<file path="src/rtl/axis_fifo_buffer_pkg.sv">
// Shared helpers for the axis_fifo_buffer elastic buffer.
package axis_fifo_buffer_pkg;

    function automatic bit is_pow2(input int value);
        return (value > 0) && ((value & (value - 1)) == 0);
    endfunction

endpackage

</file>
<file path="src/rtl/axis_if.sv">
// Minimal AXI Stream bundle: manager drives tvalid/tdata, subordinate drives tready.
interface axis_if #(
    parameter int TDATA_WIDTH = 8
);
    logic                   tvalid;
    logic                   tready;
    logic [TDATA_WIDTH-1:0] tdata;

    modport m (output tvalid, output tdata, input tready);
    modport s (input tvalid, input tdata, output tready);
endinterface

</file>
<file path="src/rtl/axis_fifo_buffer.sv">
// DEPTH-entry AXI Stream elastic buffer with occupancy count, almost-full flag
// and synchronous flush; all handshake outputs come straight from registers.
module axis_fifo_buffer
    import axis_fifo_buffer_pkg::*;
#(
    parameter int DEPTH       = 4,
    parameter int AFULL_LEVEL = DEPTH - 1,
    localparam int CW         = $clog2(DEPTH + 1)
) (
    input  logic          clk,
    input  logic          rst,
    axis_if.m             axis_mif,
    axis_if.s             axis_sif,
    input  logic          invalidate,
    output logic [CW-1:0] count,
    output logic          almost_full
);
    localparam int TDATA_WIDTH = $bits(axis_mif.tdata);
    localparam int AW          = $clog2(DEPTH);

    localparam logic [AW:0]   PTR_STEP  = (AW + 1)'(1);
    localparam logic [CW-1:0] CNT_STEP  = CW'(1);
    localparam logic [CW-1:0] AFULL_CNT = CW'(AFULL_LEVEL);

    if (TDATA_WIDTH <= 0) begin : g_bad_width
        $fatal(1, "axis_fifo_buffer: TDATA_WIDTH must be > 0");
    end
    if ($bits(axis_sif.tdata) != TDATA_WIDTH) begin : g_width_mismatch
        $fatal(1, "axis_fifo_buffer: TDATA_WIDTH differs between axis_mif and axis_sif");
    end
    if (!is_pow2(DEPTH) || DEPTH < 2) begin : g_bad_depth
        $fatal(1, "axis_fifo_buffer: DEPTH must be a power of two and >= 2");
    end
    if (AFULL_LEVEL < 1 || AFULL_LEVEL > DEPTH) begin : g_bad_afull
        $fatal(1, "axis_fifo_buffer: AFULL_LEVEL must be in 1..DEPTH");
    end

    logic [TDATA_WIDTH-1:0] mem [DEPTH];
    logic [AW:0]            wr_ptr;
    logic [AW:0]            rd_ptr;
    logic [CW-1:0]          count_next;
    logic                   empty;
    logic                   full;
    logic                   push;
    logic                   pop;

    // The extra MSB on each pointer separates "same slot, same lap" (empty)
    // from "same slot, writer one lap ahead" (full).
    assign empty = (wr_ptr == rd_ptr);
    assign full  = (wr_ptr[AW-1:0] == rd_ptr[AW-1:0]) && (wr_ptr[AW] != rd_ptr[AW]);

    assign axis_sif.tready = !full;
    assign axis_mif.tvalid = !empty;
    assign axis_mif.tdata  = mem[rd_ptr[AW-1:0]];

    assign push = axis_sif.tvalid && !full;
    assign pop  = axis_mif.tready && !empty;

    // NOTE: every variable written here gets a default first, so no latch is inferred.
    always_comb begin
        count_next = count;
        unique case ({push, pop})
            2'b10:   count_next = count + CNT_STEP;
            2'b01:   count_next = count - CNT_STEP;
            default: count_next = count;
        endcase
    end

    // NOTE: sequential state uses non-blocking assignments only, so every flop
    // samples the pre-edge values regardless of statement order.
    always_ff @(posedge clk or posedge rst) begin
        if (rst) begin
            wr_ptr      <= '0;
            rd_ptr      <= '0;
            count       <= '0;
            almost_full <= 1'b0;
            // NOTE: storage is reset as well so tdata is deterministic out of reset.
            for (int i = 0; i < DEPTH; i++) begin
                mem[i] <= '0;
            end
        end else if (invalidate) begin
            wr_ptr      <= '0;
            rd_ptr      <= '0;
            count       <= '0;
            almost_full <= 1'b0;
        end else begin
            if (push) begin
                mem[wr_ptr[AW-1:0]] <= axis_sif.tdata;
                wr_ptr              <= wr_ptr + PTR_STEP;
            end
            if (pop) begin
                rd_ptr <= rd_ptr + PTR_STEP;
            end
            count       <= count_next;
            almost_full <= (count_next >= AFULL_CNT);
        end
    end

endmodule

</file>
<file path="src/flat_wrapper.sv">
// flat-port wrapper written by rule: the top's interface ports become plain ports
module axis_fifo_buffer_flat import axis_fifo_buffer_pkg::*;
#(
    parameter int DEPTH       = 4,
    parameter int AFULL_LEVEL = DEPTH - 1,
    localparam int CW         = $clog2(DEPTH + 1)
)
  (clk, rst, invalidate, count, almost_full, axis_mif_tvalid, axis_mif_tdata, axis_mif_tready, axis_sif_tvalid, axis_sif_tdata, axis_sif_tready);
  axis_if #(.TDATA_WIDTH(8)) axis_mif_i ();
  axis_if #(.TDATA_WIDTH(8)) axis_sif_i ();
  input  logic clk;
  input  logic rst;
  input  logic invalidate;
  output logic [CW-1:0] count;
  output logic almost_full;
  output wire logic [$bits(axis_mif_i.tvalid)-1:0] axis_mif_tvalid;
  output wire logic [$bits(axis_mif_i.tdata)-1:0] axis_mif_tdata;
  input wire logic [$bits(axis_mif_i.tready)-1:0] axis_mif_tready;
  input wire logic [$bits(axis_sif_i.tvalid)-1:0] axis_sif_tvalid;
  input wire logic [$bits(axis_sif_i.tdata)-1:0] axis_sif_tdata;
  output wire logic [$bits(axis_sif_i.tready)-1:0] axis_sif_tready;
  assign axis_mif_tvalid = axis_mif_i.tvalid;
  assign axis_mif_tdata = axis_mif_i.tdata;
  assign axis_mif_i.tready = axis_mif_tready;
  assign axis_sif_i.tvalid = axis_sif_tvalid;
  assign axis_sif_i.tdata = axis_sif_tdata;
  assign axis_sif_tready = axis_sif_i.tready;
  axis_fifo_buffer #(.DEPTH(DEPTH), .AFULL_LEVEL(AFULL_LEVEL)) u_core (.clk(clk), .rst(rst), .axis_mif(axis_mif_i), .axis_sif(axis_sif_i), .invalidate(invalidate), .count(count), .almost_full(almost_full));
endmodule
</file>
<file path="config.mk">
export PLATFORM = asap7
export DESIGN_NAME = axis_fifo_buffer_flat
export DESIGN_NICKNAME = d
export VERILOG_FILES = /design/src/rtl/axis_fifo_buffer_pkg.sv /design/src/rtl/axis_if.sv /design/src/rtl/axis_fifo_buffer.sv /design/src/flat_wrapper.sv
export SDC_FILE = /design/constraint.sdc
export NUM_CORES = 1
export LEC_CHECK = 0
export BUFFER_PORTS_ARGS = -buffer_cell BUFx2_ASAP7_75t_R
export CORE_MARGIN = 3
export CORE_UTILIZATION = 45
export CORNER = TC
export CTS_CLUSTER_DIAMETER = 20
export DETAILED_ROUTE_END_ITERATION = 16
export GPL_TIMING_DRIVEN = 1
export PLACE_DENSITY = 0.66
export SLEW_MARGIN = 20
export SYNTH_ARGS = -nofsm -noshare
export SYNTH_HDL_FRONTEND = slang
export SYNTH_SLANG_ARGS = --single-unit
</file>
<file path="constraint.sdc">
# times in ps, capacitances in fF
create_clock -name clk -period 740 [get_ports clk]
set_input_delay 148 -clock clk [delete_from_list [all_inputs] [get_ports clk]]
set_output_delay 148 -clock clk [all_outputs]
set_load 0.5 [all_outputs]
</file>
==> run metrics, run 1 <==
GP Congestion=0.524; fin. max-slew vios=0; Area growth syn-to-layout=11.2%; I/O Pins=27; final setup vio count=0; nets=321; CORE AREA=76.5 µm²; minimum clock period=482 ps; fin area=39.8 µm²; Final Hold Slack=67.5 ps; CTS max path bufs=2; clk root buf=BUFx2; Hold Buf Count CTS=0; Yosys top cell by area=DFFASRHQNx1; Synth Warn #=1; buffers added on ports=26; kind of start point of the critical path=flop; Post-Route WL=622 µm; CTS buffer count=5; Setup Skew=5.55 ps; max_cap viols=0; Worst EP required=592 ps; Vias=2231; Mapped Area=35.8 µm²; Worst-Margin Slew=155 ps; Final Hold Fails=0; vias in the first global route=1971; Critical Path End Type=output pin; proportion of layout cells with a drive suffix above 1=0.317; ys flop type=DFFASRHQNx1; Final Total Pwr=218 µW; Initial DRC Count=56; Via density=5.98; dpl ws=328 ps; Final period util=0.652; global route overflow=0; setup bufs post-CTS=0; Setup CP Type=reg -> out; Max Freq=2070 MHz; Cell Pwr Density=5480 mW/mm²; depth of the CTS H-tree=2; Synth area leaders=DFFASRHQNx1 44%, NAND2x1 11%, OA21x2 9.4%; commonest cells after routing, fill and taps aside=44 x NAND2x1, 42 x DFFASRHQNx1, 42 x TIEHIx1; CTS tree=built; Seq/Total Area, Yosys=0.445; post-synth top area share=0.445; worst min-delay path category=reg -> reg; worst skew pair latency=55 ps; area of the die=223 µm²; Static Leak=0.0260 µW; Syn Area/Cell=0.145 µm²; Synth cell types=25; Peak VDD IR=1.27 mV; Worst Path Arrival=334 ps; Slew HR=0.514; Resized Gates After CTS=0; final setup margin=258 ps; Fin Setup TNS=0 ps; Placed Instance Area=39.2 µm²; Ant. Diodes=0; ANT nets after route=0; Die X=14.9 µm; unrepaired setup endpoints after global routing=no; detailed-route DRC error count=0; first-pass GRT wire length=980 µm; Die H=14.9 µm; Routed WL per cell=1.67 µm; status=finished clean; overall global routing resource usage=0.0335; DRT Pass-1 Iters=3; largest net degree at the start of global routing=43; FF+latch count, synth=42; Syn Inst Count=247; dpl hpwl=437 µm; commonest non-fill, non-tap cell in the layout=NAND2x1; CTS Sinks=42; Clk pin slew, worst setup/hold paths=42 ps; ys async rst share=1.00; Critical Path Fanout Max=13; Starting Density=0.468; # rows=32
-- report_power, final --
group	switching, µW	internal, µW	leakage [µW]
clock network	23.2	8.96	0.000622
registers	16.9	83.6	0.00770
logic	34.6	50.9	0.0177
total	74.7	143	0.0260
-- logic make-up (layout without fill, tap and decap cells) --
group | count (synthesis) | after routing | share of synthesized area
xor gates and xnor gates | 10 | 10 | 0.0456
and+or+nand+nor | 81 | 81 | 0.202
buffers and inverters | 44 | 65 | 0.101
AOI/OAI and AO/OA | 69 | 69 | 0.206
DFF | 42 | 42 | 0.445
other | 1 | 42 | 0.00122
-- final cells by class --
class	count	area, µm²
Fill cell	437	36.7
Multi-Input combinational cell	160	16.2
Sequential cell	42	15.9
Timing Repair Buffer	28	2.07
Tap cell	64	1.87
Tie cell	42	1.84
Inverter	29	1.27
Clock buffer	5	0.365
Clock inverter	3	0.248
-- Yosys cell counts (3+ instances only) --
master and number:
AND4x1 4, OA211x2 11, BUFx2 4, AND2x2 5, OR2x2 3, OA21x2 33, DFFASRHQNx1 42, XOR2x2 5
OR3x1 7, NOR2x1 9, XNOR2x2 3, BUFx12f 4, BUFx6f 6, OAI21x1 3, INVx1 29, NAND2x1 44
AND3x1 3, AO21x1 18, OR4x1 6
-- critical path, stage by stage, from the launching register on --
cell         delay, ps
DFFASRHQNx1        116
INVx1               57
OA211x2             58
AO21x1              24
BUFx2               20
-- registers in the layout (all words and copies together), names as in the netlist --
register and cells:
u_core.mem 32, u_core.count 3, u_core.rd_ptr 3, u_core.wr_ptr 3
u_core.almost_full 1
-- final timing paths --
kind                       slack (ps)  cells past startpoint                          from                    endpoint
setup / recovery                  258                      4  u_core.rd_ptr[0]$_DFFE_PP0P_           axis_mif_tdata[1]
min in group asynchronous         126                      3                           rst   u_core.count[0]$_DFF_PP0_
hold / removal                     68                      2     u_core.mem[2]$_DFFE_PP0P_   u_core.mem[2]$_DFFE_PP0P_
max in group asynchronous         575                      3                           rst   u_core.mem[2]$_DFFE_PP0P_
hold reg to reg                    68                      2     u_core.mem[2]$_DFFE_PP0P_   u_core.mem[2]$_DFFE_PP0P_
setup reg to reg                  367                      5  u_core.rd_ptr[0]$_DFFE_PP0P_  u_core.mem[24]$_DFFE_PP0P_
-- through the flow --
| stage | util | cells |
|---|---|---|
| 4_1_cts | 0.520 | 373 |
| 3_3_place_gp | 0.512 | 365 |
| 5_1_grt | 0.520 | 373 |
| 3_5_place_dp | 0.512 | 365 |
| 2_1_floorplan | - | 288 |
| 6_report | 0.520 | 373 |
-- per-layer routing --
metal	global-route usage	vias up	routed length (µm)
M7	0	-	0
M6	0	0	0
M5	0.0155	0	33
M4	0.0132	21	45
M3	0.0622	76	287
M2	0.0728	1248	256
M1	-	886	-
No activity file was read; power rests on OpenSTA's default activity.
==> run 2: changes to the inputs <==
==> constraint.sdc (replaced) <==
# times in ps, capacitances in fF
create_clock -name clk -period 490 [get_ports clk]
set_input_delay 98 -clock clk [delete_from_list [all_inputs] [get_ports clk]]
set_output_delay 98 -clock clk [all_outputs]
set_load 0.5 [all_outputs]
==> run metrics, run 2 (synthesis gave the netlist of run 1 again) <==
status=finished clean; CTS max path bufs=2; Worst path slowest cell=DFFASRHQNx1; Starting Density=0.468; vias in the first global route=1999; largest net degree at the start of global routing=43; commonest non-fill, non-tap cell in the layout=NAND2x1; proportion of layout cells with a drive suffix above 1=0.317; Setup CP Type=reg -> out; area of the die=223 µm²; M4 usage=0.0115; Initial DRC Count=86; net load switching power=112 µW; CTS tree=built; I/O Pins=27; global route overflow=0; Combinational Power Share=0.394; fin. max-slew vios=0; Ant. Diodes=0; max FFs per register=32; GP Congestion=0.537; commonest cells after routing, fill and taps aside=44 x NAND2x1, 42 x DFFASRHQNx1, 42 x TIEHIx1; gr busiest metal=M2; CORE AREA=76.5 µm²; kind of start point of the critical path=flop; grt M2 use=0.0734; Final period util=0.873; Placed Instances=365; unrepaired setup endpoints after global routing=no; Static Leak=0.0259 µW; Clk pin slew, worst setup/hold paths=40 ps; CP max stage delay=113 ps; Final Hold Fails=0; depth of the CTS H-tree=2; DRT Pass-1 Iters=4; Final Hold Slack=61.7 ps; cell-internal power=218 µW; CTS Sinks=42; max_cap viols=0; Die H=14.9 µm; M3 usage=0.0647; CTS buffer count=5; clk root buf=BUFx2; Reg power frac=0.461; final setup vio count=0; first-pass GRT wire length=991 µm; buffers added on ports=26; Hold Buf Count CTS=0; Max Freq=2340 MHz; Worst EP required=392 ps; dpl hpwl=451 µm; # rows=32; Via density=6.01; Post-Route WL=629 µm; Peak VDD IR=1.69 mV; cells along the critical path=INVx1 > OA211x2 > AO21x1 > BUFx2; ANT nets after route=0; non-filler instance count after layout=373; Setup Skew=4.54 ps; Worst Path Arrival=330 ps; Cell Pwr Density=8280 mW/mm²; Fin Setup TNS=0 ps; Die X=14.9 µm; Slew HR=0.533; minimum clock period=428 ps; largest register by flop count=u_core.mem; detailed-route DRC error count=0; overall global routing resource usage=0.0339; worst min-delay path category=in -> reg; nets=321; Sw Ratio=0.340; setup bufs post-CTS=0; Routed WL per cell=1.69 µm; Critical Path Fanout Max=13; Clk pwr share=0.146; Area growth syn-to-layout=11.2%; fillers=424; Resized Gates After CTS=0; Critical Path End Type=output pin; worst skew pair latency=54 ps; Worst-Margin Slew=149 ps; Vias=2242
-- run 2: cell count changes in the layout (fill, tap and decap cells not counted), sizes merged --
cell	before	now
BUF	33	34
INV	32	31
-- run 2: power groups by stage --
stage                     Sequential (µW)  Clock (µW)  Combinational, µW
after floorplan                       150           0                112
after global placement                155           0                130
after detailed placement              155           0                131
after CTS                             152        49.4                132
after global routing                  154        52.0                138
final                                 152        47.9                130
-- run 2: final timing paths --
path | start | endpoint | slack (ps) | depth (start not counted)
min in group asynchronous | rst | u_core.mem[8]$_DFFE_PP0P_ | 74 | 3
min | axis_sif_tdata[4] | u_core.mem[4]$_DFFE_PP0P_ | 62 | 2
max in group asynchronous | rst | u_core.mem[2]$_DFFE_PP0P_ | 371 | 3
max reg2reg | u_core.rd_ptr[0]$_DFFE_PP0P_ | u_core.mem[11]$_DFFE_PP0P_ | 126 | 5
max | u_core.rd_ptr[0]$_DFFE_PP0P_ | axis_mif_tdata[1] | 62 | 4
min reg2reg | u_core.mem[4]$_DFFE_PP0P_ | u_core.mem[4]$_DFFE_PP0P_ | 68 | 2
-- run 2: through the flow --
stage / total power, µW / cell area, µm² / utilization / worst slack (ps)
floorplan: 262 / 37.6 / - / 207
detailed placement: 286 / 39.2 / 0.512 / 127
CTS: 333 / 39.8 / 0.520 / 57.8
finish: 329 / 39.8 / 0.520 / 62.4
global placement: 285 / 39.2 / 0.512 / 129
global route: 344 / 39.8 / 0.520 / 42.2
-- run 2: cell type report --
type / instances / area (µm²) / share of cell area
Clock buffer: 6 / 0.437 / 0.0110
Timing Repair Buffer: 28 / 2.07 / 0.0520
Multi-Input combinational cell: 160 / 16.2 / 0.408
Tie cell: 42 / 1.84 / 0.0462
Clock inverter: 2 / 0.160 / 0.00403
Tap cell: 64 / 1.87 / 0.0469
Sequential cell: 42 / 15.9 / 0.400
Inverter: 29 / 1.27 / 0.0319
-- run 2: metal layers --
metal,wire length [µm],vias up
M1,-,887
M2,241,1238
M3,301,97
M4,54,20
M5,31,0
M6,0,0
M7,0,-
-- run 2: worst max-delay path: cells and delay by family, from the launching register on --
kind | cells | cell delay, ps
compound gates | 2 | 81
flops | 1 | 113
buf+inv | 2 | 75
